### config.mk
export PLATFORM = asap7
export DESIGN_NAME = counter_configurable
export DESIGN_NICKNAME = d
export VERILOG_FILES = /design/src/rtl/counter_pkg.sv /design/src/rtl/counter_prescaler.sv /design/src/rtl/counter_configurable.sv
export SDC_FILE = /design/constraint.sdc
export NUM_CORES = 1
export LEC_CHECK = 0
export ABC_CLOCK_PERIOD_IN_PS = 330
export BUFFER_PORTS_ARGS = -buffer_cell BUFx4_ASAP7_75t_R
export CAP_MARGIN = 25
export CORE_UTILIZATION = 52
export CORNER = TC
export DETAILED_ROUTE_END_ITERATION = 16
export PLACE_DENSITY = 0.8
export SLEW_MARGIN = 20
export SYNTH_ARGS = -nofsm -noshare
export SYNTH_HDL_FRONTEND = slang
export SYNTH_SLANG_ARGS = --single-unit
### constraint.sdc
# times in ps, capacitances in fF
create_clock -name clock_i -period 330 [get_ports clock_i]
set_input_delay 49.5 -clock clock_i [delete_from_list [all_inputs] [get_ports clock_i]]
set_output_delay 49.5 -clock clock_i [all_outputs]
set_load 5 [all_outputs]
### src/rtl/counter_pkg.sv
// Shared types and constants for the configurable up/down counter.
// Direction and boundary-mode enums mirror the single-bit control inputs.
package counter_pkg;

  typedef enum logic {
    COUNT_DOWN = 1'b0,
    COUNT_UP   = 1'b1
  } count_dir_e;

  typedef enum logic {
    MODE_WRAP     = 1'b0,
    MODE_SATURATE = 1'b1
  } bound_mode_e;

  localparam int unsigned COUNTER_MIN_WIDTH = 2;

endpackage

### src/rtl/counter_prescaler.sv
// Enable-gated cycle divider: tick_o marks the enabled cycle on which the count equals div_i.
// Count returns to 0 after the tick; restart_i forces 0; disabled cycles hold the count.
module counter_prescaler #(
  parameter int unsigned PRESCALE_W = 8
) (
  input  logic                  clock_i,
  input  logic                  reset_n_i,
  input  logic                  enable_i,
  input  logic                  restart_i,
  input  logic [PRESCALE_W-1:0] div_i,
  output logic                  tick_o
);

  logic [PRESCALE_W-1:0] count_q;
  logic [PRESCALE_W-1:0] count_d;
  logic                  at_div;

  assign at_div = (count_q == div_i);
  assign tick_o = enable_i & at_div;

  always_comb begin
    count_d = count_q;
    if (restart_i) begin
      count_d = '0;
    end else if (enable_i) begin
      count_d = at_div ? '0 : count_q + PRESCALE_W'(1);
    end
  end

  always_ff @(posedge clock_i or negedge reset_n_i) begin
    if (!reset_n_i) begin
      count_q <= '0;
    end else begin
      count_q <= count_d;
    end
  end

endmodule

### src/rtl/counter_configurable.sv
// WIDTH-bit up/down counter with limit, wrap/saturate, clear/load and registered terminal pulse; 1-cycle latency.
// Optional enable-gated prescaler when COUNTER_PRESCALE_EN is defined.
module counter_configurable
  import counter_pkg::*;
#(
  parameter int unsigned WIDTH      = 4,
  parameter int unsigned PRESCALE_W = 8
) (
  input  logic                  clock_i,
  input  logic                  reset_n_i,
  input  logic                  enable_i,
  input  logic                  clear_i,
  input  logic                  load_i,
  input  logic [WIDTH-1:0]      load_value_i,
  input  logic                  up_i,
  input  logic                  saturate_i,
  input  logic [WIDTH-1:0]      limit_i,
`ifdef COUNTER_PRESCALE_EN
  input  logic [PRESCALE_W-1:0] prescale_div_i,
`endif
  output logic [WIDTH-1:0]      counter_value_o,
  output logic                  terminal_o
);

  generate
    if (WIDTH < COUNTER_MIN_WIDTH || PRESCALE_W < 1) begin : g_bad_cfg
      $error("counter_configurable: WIDTH must be >= 2 and PRESCALE_W >= 1");
    end
  endgenerate

  logic [WIDTH-1:0] value_q;
  logic [WIDTH-1:0] value_d;
  logic             terminal_q;
  logic             terminal_d;
  logic             tick;
  logic             step;
  logic             at_bound;
  count_dir_e       dir;
  bound_mode_e      mode;

`ifdef COUNTER_PRESCALE_EN
  counter_prescaler #(
    .PRESCALE_W (PRESCALE_W)
  ) u_prescaler (
    .clock_i   (clock_i),
    .reset_n_i (reset_n_i),
    .enable_i  (enable_i),
    .restart_i (clear_i | load_i),
    .div_i     (prescale_div_i),
    .tick_o    (tick)
  );
`else
  assign tick = 1'b1;
`endif

  assign dir  = count_dir_e'(up_i);
  assign mode = bound_mode_e'(saturate_i);
  assign step = enable_i & tick & ~clear_i & ~load_i;

  // Values loaded above the limit count as already at the upper boundary.
  assign at_bound = (dir == COUNT_UP) ? (value_q >= limit_i) : (value_q == '0);

  always_comb begin
    value_d    = value_q;
    terminal_d = 1'b0;
    if (clear_i) begin
      value_d = '0;
    end else if (load_i) begin
      value_d = load_value_i;
    end else if (step) begin
      terminal_d = at_bound;
      if (dir == COUNT_UP) begin
        if (!at_bound) begin
          value_d = value_q + WIDTH'(1);
        end else if (mode == MODE_SATURATE) begin
          value_d = limit_i;
        end else begin
          value_d = '0;
        end
      end else begin
        if (!at_bound) begin
          value_d = value_q - WIDTH'(1);
        end else if (mode == MODE_SATURATE) begin
          value_d = '0;
        end else begin
          value_d = limit_i;
        end
      end
    end
  end

  always_ff @(posedge clock_i or negedge reset_n_i) begin
    if (!reset_n_i) begin
      value_q    <= '0;
      terminal_q <= 1'b0;
    end else begin
      value_q    <= value_d;
      terminal_q <= terminal_d;
    end
  end

  assign counter_value_o = value_q;
  assign terminal_o      = terminal_q;

endmodule

### asap7_excerpts/config.mk
# From asap7/config.mk (excerpt)
# A value set with ?= is a default, which the design's own settings replace.
export DONT_USE_CELLS          = *x1p*_ASAP7* *xp*_ASAP7*
export DONT_USE_CELLS          += SDF* ICG*
export MIN_ROUTING_LAYER       ?= M2
export MIN_CLK_ROUTING_LAYER   ?= M4
export MAX_ROUTING_LAYER       ?= M7
### asap7_excerpts/tech.lef
# From asap7/lef/asap7_tech_1x_201209.lef (excerpt)
LAYER M2
  TYPE ROUTING ;
  DIRECTION HORIZONTAL ;
  WIDTH 0.018 ;
  PITCH 0.045 0.036 ;
END M2
LAYER M3
  TYPE ROUTING ;
  DIRECTION VERTICAL ;
  PITCH 0.036 ;
  WIDTH 0.018 ;
END M3
LAYER M4
  TYPE ROUTING ;
  DIRECTION HORIZONTAL ;
  PITCH 0.048 ;
  WIDTH 0.024 ;
END M4
LAYER M5
  TYPE ROUTING ;
  DIRECTION VERTICAL ;
  PITCH 0.048 ;
  WIDTH 0.024 ;
END M5
LAYER M6
  TYPE ROUTING ;
  DIRECTION HORIZONTAL ;
  PITCH 0.064 ;
  WIDTH 0.032 ;
END M6
LAYER M7
  TYPE ROUTING ;
  DIRECTION VERTICAL ;
  PITCH 0.064 ;
  WIDTH 0.032 ;
  TYPE ROUTING ;
  DIRECTION VERTICAL ;
END M7
# From asap7/lef/asap7sc7p5t_28_R_1x_220121a.lef (excerpt)
SITE asap7sc7p5t
  CLASS CORE ;
  SIZE 0.054 BY 0.270 ;
END asap7sc7p5t
### asap7_excerpts/setRC.tcl
# From asap7/setRC.tcl (excerpt)
# Resistance in kohm and capacitance in fF, per um of wire. Final timing uses extracted values instead.
set_layer_rc -layer M2 -resistance 4.62311E-02 -capacitance 1.84542E-01
set_layer_rc -layer M3 -resistance 3.63251E-02 -capacitance 1.53955E-01
set_layer_rc -layer M4 -resistance 2.03083E-02 -capacitance 1.89434E-01
set_layer_rc -layer M5 -resistance 1.93005E-02 -capacitance 1.71593E-01
set_layer_rc -layer M6 -resistance 1.18619E-02 -capacitance 1.76146E-01
set_layer_rc -layer M7 -resistance 1.25311E-02 -capacitance 1.47030E-01
set_wire_rc -signal -resistance 3.23151E-02 -capacitance 1.73323E-01
set_wire_rc -clock -resistance 5.13971E-02 -capacitance 1.44549E-01
### asap7_excerpts/cells.lib
/* Parts of the Liberty data used for synthesis and timing (excerpt, values as in the source).
   Cells: for some kinds of gate, the type with the most total area after synthesis of run 1. Some
   cells of the worst setup path after layout of run 1 are included. Delay tables are given for some
   arcs of that path, cut to the rows and columns near its slews and loads. All files have the units
   and conditions of the first. Everything else is left out. */
/* asap7/lib/NLDM/asap7sc7p5t_INVBUF_RVT_TT_nldm_220122.lib.gz */
library (asap7sc7p5t_INVBUF_RVT_TT_nldm_211120) {
  delay_model : table_lookup;
  capacitive_load_unit (1,ff);
  leakage_power_unit : "1pW";
  time_unit : "1ps";
  voltage_unit : "1V";
  nom_temperature : 25;
  nom_voltage : 0.7;
  operating_conditions (PVT_0P7V_25C) {
    process : 1;
    temperature : 25;
    voltage : 0.7;
  }
  cell (BUFx6f_ASAP7_75t_R) {
    area : 0.1458;
    leakage_power () {
      value : 409.272;
    }
    pin (Y) {
      direction : output;
      function : "A";
    }
    pin (A) {
      direction : input;
      capacitance : 1.20287;
      rise_capacitance : 1.20169;
      fall_capacitance : 1.20287;
    }
  }
}
/* asap7/lib/NLDM/asap7sc7p5t_OA_RVT_TT_nldm_211120.lib.gz */
library (asap7sc7p5t_OA_RVT_TT_nldm_211120) {
  lu_table_template (delay_template_7x7_x1) {
    variable_1 : input_net_transition;
    variable_2 : total_output_net_capacitance;
  }
  cell (OA21x2_ASAP7_75t_R) {
    area : 0.10206;
    leakage_power () {
      value : 177.822;
    }
    pin (Y) {
      direction : output;
      function : "(A1 * B) + (A2 * B)";
    }
    pin (A1) {
      direction : input;
      capacitance : 0.554684;
      rise_capacitance : 0.547145;
      fall_capacitance : 0.554684;
    }
    pin (A2) {
      direction : input;
      capacitance : 0.584891;
      rise_capacitance : 0.583924;
      fall_capacitance : 0.584891;
    }
    pin (B) {
      direction : input;
      capacitance : 0.572654;
      rise_capacitance : 0.572654;
      fall_capacitance : 0.565111;
    }
  }
  cell (OAI21x1_ASAP7_75t_R) {
    area : 0.11664;
    pin (Y) {
      direction : output;
      function : "(!A1 * !A2) + (!B)";
      timing () {
        related_pin : "A2";
        timing_sense : negative_unate;
        timing_type : combinational;
        cell_rise (delay_template_7x7_x1) {
          index_1 ("10, 20");
          index_2 ("0.72, 1.44");
          values ( \
            "11.6909, 14.5349", \
            "14.1583, 17.2087" \
          );
        }
      }
    }
    pin (A1) {
      direction : input;
      capacitance : 1.1124;
      rise_capacitance : 1.1124;
      fall_capacitance : 1.09705;
    }
    pin (A2) {
      direction : input;
      capacitance : 0.952497;
      rise_capacitance : 0.952497;
      fall_capacitance : 0.952422;
    }
    pin (B) {
      direction : input;
      capacitance : 1.25069;
      rise_capacitance : 1.24855;
      fall_capacitance : 1.25069;
    }
  }
}
/* asap7/lib/NLDM/asap7sc7p5t_SEQ_RVT_TT_nldm_220123.lib */
library (asap7sc7p5t_SEQ_RVT_TT_nldm_220123) {
  lu_table_template (delay_template_7x7) {
    variable_1 : input_net_transition;
    variable_2 : total_output_net_capacitance;
  }
  cell (DFFASRHQNx1_ASAP7_75t_R) {
    area : 0.37908;
    leakage_power () {
      value : 288.555;
    }
    pin (QN) {
      direction : output;
      function : "IQN";
      timing () {
        related_pin : "CLK";
        timing_sense : non_unate;
        timing_type : rising_edge;
        cell_fall (delay_template_7x7) {
          index_1 ("10, 20");
          index_2 ("0.72, 1.44, 2.88, 5.76");
          values ( \
            "54.0278, 59.8579, 68.9454, 82.3745", \
            "57.3852, 63.2169, 72.3062, 85.7377" \
          );
        }
      }
    }
    pin (CLK) {
      direction : input;
      capacitance : 0.462899;
      rise_capacitance : 0.462899;
      fall_capacitance : 0.461096;
    }
    pin (D) {
      direction : input;
      capacitance : 0.561679;
      rise_capacitance : 0.561679;
      fall_capacitance : 0.558755;
    }
    pin (RESETN) {
      direction : input;
      capacitance : 0.73979;
      rise_capacitance : 0.73979;
      fall_capacitance : 0.737324;
    }
    pin (SETN) {
      direction : input;
      capacitance : 1.07945;
      rise_capacitance : 1.07724;
      fall_capacitance : 1.07945;
    }
    ff (IQN,IQNN) {
      clear : "!SETN";
      clocked_on : "CLK";
      next_state : "!D";
      preset : "!RESETN";
    }
  }
}
/* asap7/lib/NLDM/asap7sc7p5t_SIMPLE_RVT_TT_nldm_211120.lib.gz */
library (asap7sc7p5t_SIMPLE_RVT_TT_nldm_211120) {
  lu_table_template (delay_template_7x7_x1) {
    variable_1 : input_net_transition;
    variable_2 : total_output_net_capacitance;
  }
  cell (NAND3x1_ASAP7_75t_R) {
    area : 0.16038;
    pin (Y) {
      direction : output;
      function : "(!A) + (!B) + (!C)";
      timing () {
        related_pin : "B";
        timing_sense : negative_unate;
        timing_type : combinational;
        cell_rise (delay_template_7x7_x1) {
          index_1 ("20, 40, 80");
          index_2 ("1.44, 2.88, 5.76");
          values ( \
            "20.597, 26.4551, 37.9972", \
            "27.4735, 33.9196, 45.5237", \
            "37.5574, 46.3341, 60.4061" \
          );
        }
      }
    }
    pin (A) {
      direction : input;
      capacitance : 1.29358;
      rise_capacitance : 1.29249;
      fall_capacitance : 1.29358;
    }
    pin (B) {
      direction : input;
      capacitance : 1.26033;
      rise_capacitance : 1.26033;
      fall_capacitance : 1.20717;
    }
    pin (C) {
      direction : input;
      capacitance : 1.208;
      rise_capacitance : 1.208;
      fall_capacitance : 1.14982;
    }
  }
  cell (NOR3x1_ASAP7_75t_R) {
    area : 0.16038;
    pin (Y) {
      direction : output;
      function : "(!A * !B * !C)";
      timing () {
        related_pin : "C";
        timing_sense : negative_unate;
        timing_type : combinational;
        cell_fall (delay_template_7x7_x1) {
          index_1 ("10, 20, 40");
          index_2 ("0.72, 1.44");
          values ( \
            "13.4164, 16.0082", \
            "16.862, 19.4781", \
            "22.7289, 25.9402" \
          );
        }
      }
    }
    pin (A) {
      direction : input;
      capacitance : 1.31584;
      rise_capacitance : 1.31584;
      fall_capacitance : 1.31276;
    }
    pin (B) {
      direction : input;
      capacitance : 1.27821;
      rise_capacitance : 1.22697;
      fall_capacitance : 1.27821;
    }
    pin (C) {
      direction : input;
      capacitance : 1.2352;
      rise_capacitance : 1.17855;
      fall_capacitance : 1.2352;
    }
  }
  cell (OR3x1_ASAP7_75t_R) {
    area : 0.08748;
    leakage_power () {
      value : 98.7865;
    }
    pin (Y) {
      direction : output;
      function : "(A) + (B) + (C)";
    }
    pin (A) {
      direction : input;
      capacitance : 0.591509;
      rise_capacitance : 0.591509;
      fall_capacitance : 0.589412;
    }
    pin (B) {
      direction : input;
      capacitance : 0.553062;
      rise_capacitance : 0.541743;
      fall_capacitance : 0.553062;
    }
    pin (C) {
      direction : input;
      capacitance : 0.553348;
      rise_capacitance : 0.540973;
      fall_capacitance : 0.553348;
    }
  }
  cell (OR4x1_ASAP7_75t_R) {
    area : 0.10206;
    pin (Y) {
      direction : output;
      function : "(A) + (B) + (C) + (D)";
      timing () {
        related_pin : "A";
        timing_sense : positive_unate;
        timing_type : combinational;
        cell_fall (delay_template_7x7_x1) {
          index_1 ("20, 40");
          index_2 ("0.72, 1.44");
          values ( \
            "34.8746, 38.9533", \
            "40.6072, 44.657" \
          );
        }
      }
      timing () {
        related_pin : "B";
        timing_sense : positive_unate;
        timing_type : combinational;
        cell_fall (delay_template_7x7_x1) {
          index_1 ("10, 20");
          index_2 ("2.88, 5.76, 11.52");
          values ( \
            "46.0291, 57.0658, 76.7878", \
            "48.1986, 59.2439, 78.9521" \
          );
        }
      }
    }
    pin (A) {
      direction : input;
      capacitance : 0.596175;
      rise_capacitance : 0.596175;
      fall_capacitance : 0.592498;
    }
    pin (B) {
      direction : input;
      capacitance : 0.551855;
      rise_capacitance : 0.541074;
      fall_capacitance : 0.551855;
    }
    pin (C) {
      direction : input;
      capacitance : 0.547777;
      rise_capacitance : 0.537029;
      fall_capacitance : 0.547777;
    }
    pin (D) {
      direction : input;
      capacitance : 0.567232;
      rise_capacitance : 0.554792;
      fall_capacitance : 0.567232;
    }
  }
  cell (XNOR2x2_ASAP7_75t_R) {
    area : 0.16038;
    leakage_power () {
      value : 236.537;
    }
    pin (Y) {
      direction : output;
      function : "(A * B) + (!A * !B)";
    }
    pin (A) {
      direction : input;
      capacitance : 0.972655;
      rise_capacitance : 0.968393;
      fall_capacitance : 0.972655;
    }
    pin (B) {
      direction : input;
      capacitance : 0.940348;
      rise_capacitance : 0.940348;
      fall_capacitance : 0.83577;
    }
  }
}
# Cells and area after synthesis of run 1, for the excerpt's cell types
# synth_cells_by_type
cell_type	n	area_um2
DFFASRHQNx1	5	1.895
OA21x2	6	0.612
BUFx6f	4	0.583
XNOR2x2	3	0.481
OR3x1	5	0.437
OR4x1	2	0.204
NAND3x1	1	0.160
NOR3x1	1	0.160
OAI21x1	1	0.117
types not in the excerpt (24)	46	4.622
all cells	74	9.273

# Cell delays on the worst setup path of the routed design of run 1
# Loads are pin plus wire capacitance. Wire resistance can move a delay away from a plain table lookup.
# layout_path_start
path_kind	reg2reg
launch_clock_arrival_ps	35.5
# layout_arcs
cell_type	pins	edge_in_out	wire_delay_in_ps	input_slew_ps	fanout	load_cap_fF	cell_delay_ps	t_out_ps
DFFASRHQNx1	CLK to QN	rise to fall	0.0	12.7	3	1.79	62.9	98.4
OA211x2	C to Y	fall to fall	0.1	30.7	1	0.62	43.9	142.4
OR4x1	B to Y	fall to fall	0.0	12.6	3	3.08	47.3	189.8
NAND3x1	B to Y	fall to rise	0.1	30.8	4	3.08	31.2	221.2
NOR3x1	C to Y	rise to fall	0.2	39.9	1	0.67	22.5	243.8
OR4x1	A to Y	fall to fall	0.1	21.1	1	1.11	37.3	281.2
OAI21x1	A2 to Y	fall to rise	0.1	16.8	1	0.61	12.9	294.2
# layout_capture
arrival_time_ps	294.3
required_time_ps	348.7
setup_slack_ps	54.4

==> flow_summary.yaml, run 1 <==
timing:
  setup_viol: 0
  drv_slew: 0
  skew_ps: 1.93
  tightest_slew_ps: 45.5
  finalSetupTns_ps: 0
  final-hold-violation-count: 0
  maxSlewHeadroom_pct: 85.8
  hold-worst-slack_ps: 9.54
  finalCritPeriodShare_pct: 83.5
  finalCriticalPeriod_ps: 276
  rsz0062_at_grt: "no"
  max_freq_ghz: 3.63
floorplanning:
  initial_core_util_pct: 55.1
  die_y_um: 6.22
  coreArea_um2: 16.8
  num_rows: 15
  ioPinCount: 20
  dieArea_um2: 38.7
  fp.dieW_um: 6.22
finish:
  final_common_cell: "BUFx4"
  n_fill_cell: 94
  layout_common_cells: "BUFx4 (19), INVx1 (9), OA21x2 (6)"
  area_growth_pct: 31.8
  drive_above_1_share_pct: 53.0
  antenna_cells: 0
  nNetsFinal: 116
critical_path:
  r2r-end: "counter_value_o[3]"
  worstReg2RegStart: "counter_value_o[0]"
  reg2regPathDepth: 6
  critical_path_class: "register to register"
  worst-r2r-setup-slack_ps: 54
  path_max_fanout: 4
  cp-start-kind: "register"
  crit_path_end_kind: "register"
  crit_required_ps: 349
  critPathArrivalTime_ps: 294
yosys:
  synth-seq-area-share_pct: 20.4
  ys_ff_latch: 5
  synth_cells: 74
  avgSynthCellArea_um2: 0.125
  yosys_warnings: 1
  synth_cell_types: 33
  syn_area_um2: 9.27
detailed_routing:
  dr.max_layer_used: "M5"
  wl_m2_um: 59
  route.detailed.drc: 0
  m3WireLength_um: 96
  routed_wl_um: 191
  route.m4.wl_um: 25
  first_iter_violations: 15
  drt-wirelength-per-cell_um: 1.47
  num_vias: 824
  via_per_inst: 6.34
  drt-pass1-iter-count: 2
  drtAntennaViolNets: 0
cts:
  clkLatencyLatePin_ps: 35
  holdBufCountCts: 0
  numCtsBuffers: 3
  cts_tree: "done"
  cts-root-buf: "BUFx2"
  post_cts_resized: 0
  ctsHtreeMaxLevel: 1
  cts.clk_slew.worst_paths_ps: 13
  postCtsSetupBuffers: 0
  cts_buffer_depth: 2
  cts.sinks: 5
grt:
  grt_pass1_wl_um: 323
  grt_use_total_pct: 6.91
  grt_max_degree: 12
  grt_pass1_vias: 798
  gr-total-overflow: 0
placed_design:
  place.gp.congestion: 0.507
  dp_hpwl_um: 159
  io_buffers: 19
status:
  status: "complete, no violations"
worst_hold_path:
  hp-class: "input port to async pin"
run:
  cap_violations: 0
power_and_ir_drop:
  vdd_drop_max_mv: 2.28
  power.density_mw_per_mm2: 6420
  leakagePower_uw: 0.00930
-- flip-flops by register name, summed over array words and instances (netlist names) --
signal	count
counter_value_o	4
terminal_o	1
-- critical path: stages, from the launching register on --
cell and delay, ps:
DFFASRHQNx1 63, OA211x2 44, OR4x1 47, NAND3x1 31, NOR3x1 22, OR4x1 37
OAI21x1 13
-- metal layers --
layer	up-vias	GRT usage [%]
M7	-	0
M5	0	2.49
M2	436	14.2
M6	0	0
M3	65	14.5
M4	15	2.32
M1	308	-
-- worst max path at each step --
stage / from / endpoint / slack (ps) / cells after the start
after floorplan: counter_value_o[0] / counter_value_o[3] / 39 / 6
after global placement: limit_i[0] / counter_value_o[3] / 51 / 7
after detailed placement: limit_i[0] / counter_value_o[3] / 49 / 7
after CTS: counter_value_o[0] / counter_value_o[3] / 56 / 6
after global routing: counter_value_o[0] / counter_value_o[3] / 47 / 6
final: counter_value_o[0] / counter_value_o[3] / 54 / 6
-- kinds of logic (layout without fill, tap and decap cells) --
kind of cell               count (synthesis)  after routing  share of synthesized area, %
AOI/OAI and AO/OA                         20             20                          26.6
xor gates and xnor gates                   6              6                          10.7
adders and majority gates                  1              1                          1.42
buffers and inverters                     15             37                          12.3
DFF                                        5              5                          20.4
other                                      1              5                         0.472
and+or+nand+nor                           26             26                          28.1
-- report_power, final --
group          internal (uW)  switching (uW)
sequential              14.2            1.39
clock                   12.1            7.29
combinational           22.7            20.7
total                   49.0            29.4
-- synthesized netlist by cell type, drive strengths merged --
cell type | n | area (um2)
XNOR2 | 5 | 0.831
DFFASRHQN | 5 | 1.90
AND3 | 1 | 0.0875
AND2 | 3 | 0.262
OAI21 | 1 | 0.117
AND4 | 3 | 0.335
XOR2 | 1 | 0.160
AO221 | 3 | 0.452
OR3 | 5 | 0.437
BUF | 5 | 0.685
NAND3 | 1 | 0.160
OA211 | 3 | 0.350
MAJ | 1 | 0.131
NOR3 | 1 | 0.160
OR4 | 3 | 0.321
OA22 | 1 | 0.146
NOR2 | 4 | 0.350
NAND2 | 3 | 0.262
OR2 | 1 | 0.117
OA21 | 6 | 0.612
AND5 | 1 | 0.117
INV | 10 | 0.452
AOI21 | 1 | 0.117
TIEHI | 1 | 0.0437
AO31 | 1 | 0.233
AO21 | 3 | 0.262
AO222 | 1 | 0.175
-- stage by stage --
| step | instance area [um2] | power (uW) | setup slack [ps] | std cells | utilization, % |
|---|---|---|---|---|---|
| 3_5_place_dp | 11.9 | 59.0 | 48.7 | 126 | 70.8 |
| 6_report | 12.2 | 78.4 | 54.4 | 130 | 72.6 |
| 5_1_grt | 12.2 | 81.3 | 47.1 | 130 | 72.6 |
| 2_1_floorplan | 9.45 | 49.4 | 39.5 | 78 | - |
| 4_1_cts | 12.2 | 78.3 | 56.0 | 130 | 72.6 |
| 3_3_place_gp | 11.9 | 58.8 | 51.3 | 126 | 70.8 |
-- cell type report --
type / instances / area, um2 / share of cell area (%)
inverter: 10 / 0.452 / 3.70
timing repair buffer: 23 / 2.29 / 18.7
tie: 5 / 0.219 / 1.79
tap: 30 / 0.875 / 7.16
multi-input combinational: 53 / 6.20 / 50.7
sequential: 5 / 1.90 / 15.5
clock buffer: 4 / 0.292 / 2.39
Note: power is estimated with default switching activity, not from simulation.
==> inputs of run 2 (changes only) <==
ABC_CLOCK_PERIOD_IN_PS = 250   (was 330)
CORE_UTILIZATION = 47   (was 52)
PLACE_DENSITY = 0.76   (was 0.8)
clock period = 250 ps   (was 330 ps; I/O delays follow)
==> flow_summary.yaml, run 2 (same netlist as run 1, synthesis figures left out) <==
detailed_routing:
  first_iter_violations: 9
  num_vias: 793
  drt-wirelength-per-cell_um: 1.43
  via_per_inst: 5.58
  routed_wl_um: 203
  drtAntennaViolNets: 0
  drt-pass1-iter-count: 3
  route.detailed.drc: 0
grt:
  gr-total-overflow: 0
  grt_use_total_pct: 6.20
  grt_pass1_wl_um: 339
  grt_max_degree: 11
  grt_pass1_vias: 818
timing:
  hold-worst-slack_ps: 12.7
  max_freq_ghz: 3.67
  tightest_slew_ps: 50.2
  finalSetupTns_ps: -68.4
  finalCritPeriodShare_pct: 109
  rsz0062_at_grt: "yes"
  finalCriticalPeriod_ps: 272
  final-hold-violation-count: 0
  drv_slew: 0
  setup_slack_ps: -22.1
  setup_viol: 5
  skew_ps: 1.59
  maxSlewHeadroom_pct: 84.3
floorplanning:
  coreArea_um2: 18.9
  ioPinCount: 20
  initial_core_util_pct: 49.1
  die_y_um: 6.44
  num_rows: 16
  dieArea_um2: 41.5
  fp.dieW_um: 6.44
critical_path:
  path_max_fanout: 4
  crit_path_end_kind: "register"
  critPathArrivalTime_ps: 289
  critical_path_class: "register to register"
  cp-start-kind: "register"
  crit_required_ps: 267
placed_design:
  place.gp.congestion: 0.522
  dpl.cell_count: 135
  dp_hpwl_um: 167
  io_buffers: 19
finish:
  postLayoutCoreUtil_pct: 69.7
  layout_common_cells: "BUFx4 (19), BUFx3 (13), INVx1 (7)"
  area_growth_pct: 42.0
  drive_above_1_share_pct: 59.1
  largest_register_ffs: 4
  n_fill_cell: 117
  stdcell_count: 142
  antenna_cells: 0
  final_common_cell: "BUFx4"
  nNetsFinal: 126
status:
  status: "finished, violations left"
  violations: "negative setup slack"
power_and_ir_drop:
  leakagePower_uw: 0.0106
  power.density_mw_per_mm2: 8330
  vdd_drop_max_mv: 3.87
cts:
  cts_buffer_depth: 2
  cts.clk_slew.worst_paths_ps: 12
  numCtsBuffers: 3
  cts_tree: "done"
  clkLatencyLatePin_ps: 35
  cts.sinks: 5
  cts-root-buf: "BUFx2"
  ctsHtreeMaxLevel: 1
worst_hold_path:
  hp-class: "input port to async pin"
run:
  cap_violations: 0
-- run 2: changes by cell type in the layout (fill, tap and decap cells not counted) --
cell,before,now
INVx1,9,7
INVx2,1,3
BUFx3,4,13
BUFx2,4,5
-- run 2: layout make-up --
class | count | area (um2) | share of cell area [%]
tie | 5 | 0.219 | 1.66
timing repair buffer | 33 | 3.15 | 23.9
clock buffer | 4 | 0.292 | 2.21
sequential | 5 | 1.90 | 14.4
inverter | 10 | 0.481 | 3.65
tap | 32 | 0.933 | 7.09
multi-input combinational | 53 | 6.20 | 47.1
-- run 2: worst paths after layout --
path | from | to | slack, ps | cells past startpoint
worst max register to register | counter_value_o[0] | counter_value_o[3] | -22 | 6
worst min-delay path | reset_n_i | counter_value_o[0] | 13 | 2
worst min register to register | counter_value_o[2] | counter_value_o[2] | 115 | 3
min in group clock_i | clear_i | terminal_o | 36 | 3
worst max-delay path | counter_value_o[0] | counter_value_o[3] | -22 | 6
max in group asynchronous | reset_n_i | counter_value_o[2] | 222 | 2
-- run 2: worst max-delay path: stages, from the launching register on --
cell,delay (ps)
DFFASRHQNx1,60
OA211x2,41
OR4x1,48
NAND3x1,36
NOR3x1,18
OR4x1,36
OAI21x1,13
-- run 2: through the flow --
stage	total power [uW]	setup slack (ps)	area (um2)
floorplan	65.2	-33.1	9.45
global placement	82.0	-18.6	12.6
detailed placement	82.4	-27.2	12.6
CTS	109	-20.2	13.1
global route	113	-27.7	13.2
finish	110	-22.1	13.2
-- run 2: layer usage --
layer  up-vias  track usage, %  routed length, um
M1         327               -                  -
M4          16            1.11                 15
M5           0            2.90                 12
M3          43            13.2                107
M6           0               0                  0
M2         407            13.0                 67
M7           -               0                  0
-- run 2: power breakdown --
| part | total, uW | internal [uW] | switching, uW |
|---|---|---|---|
| Clock | 25.5 | 16.0 | 9.51 |
| Sequential | 20.6 | 18.7 | 1.84 |
| Combinational | 63.6 | 34.8 | 28.8 |
-- run 2: repair_timing --
item / CTS / global route
hold endpoints to repair: 5 / 0
hold buffers: 1 / 0
cloned: 0 / 0
pin swaps: 4 / 3
resized for setup: 1 / 1
endpoints found under the setup margin: 5 / 5
setup buffers: 1 / 1
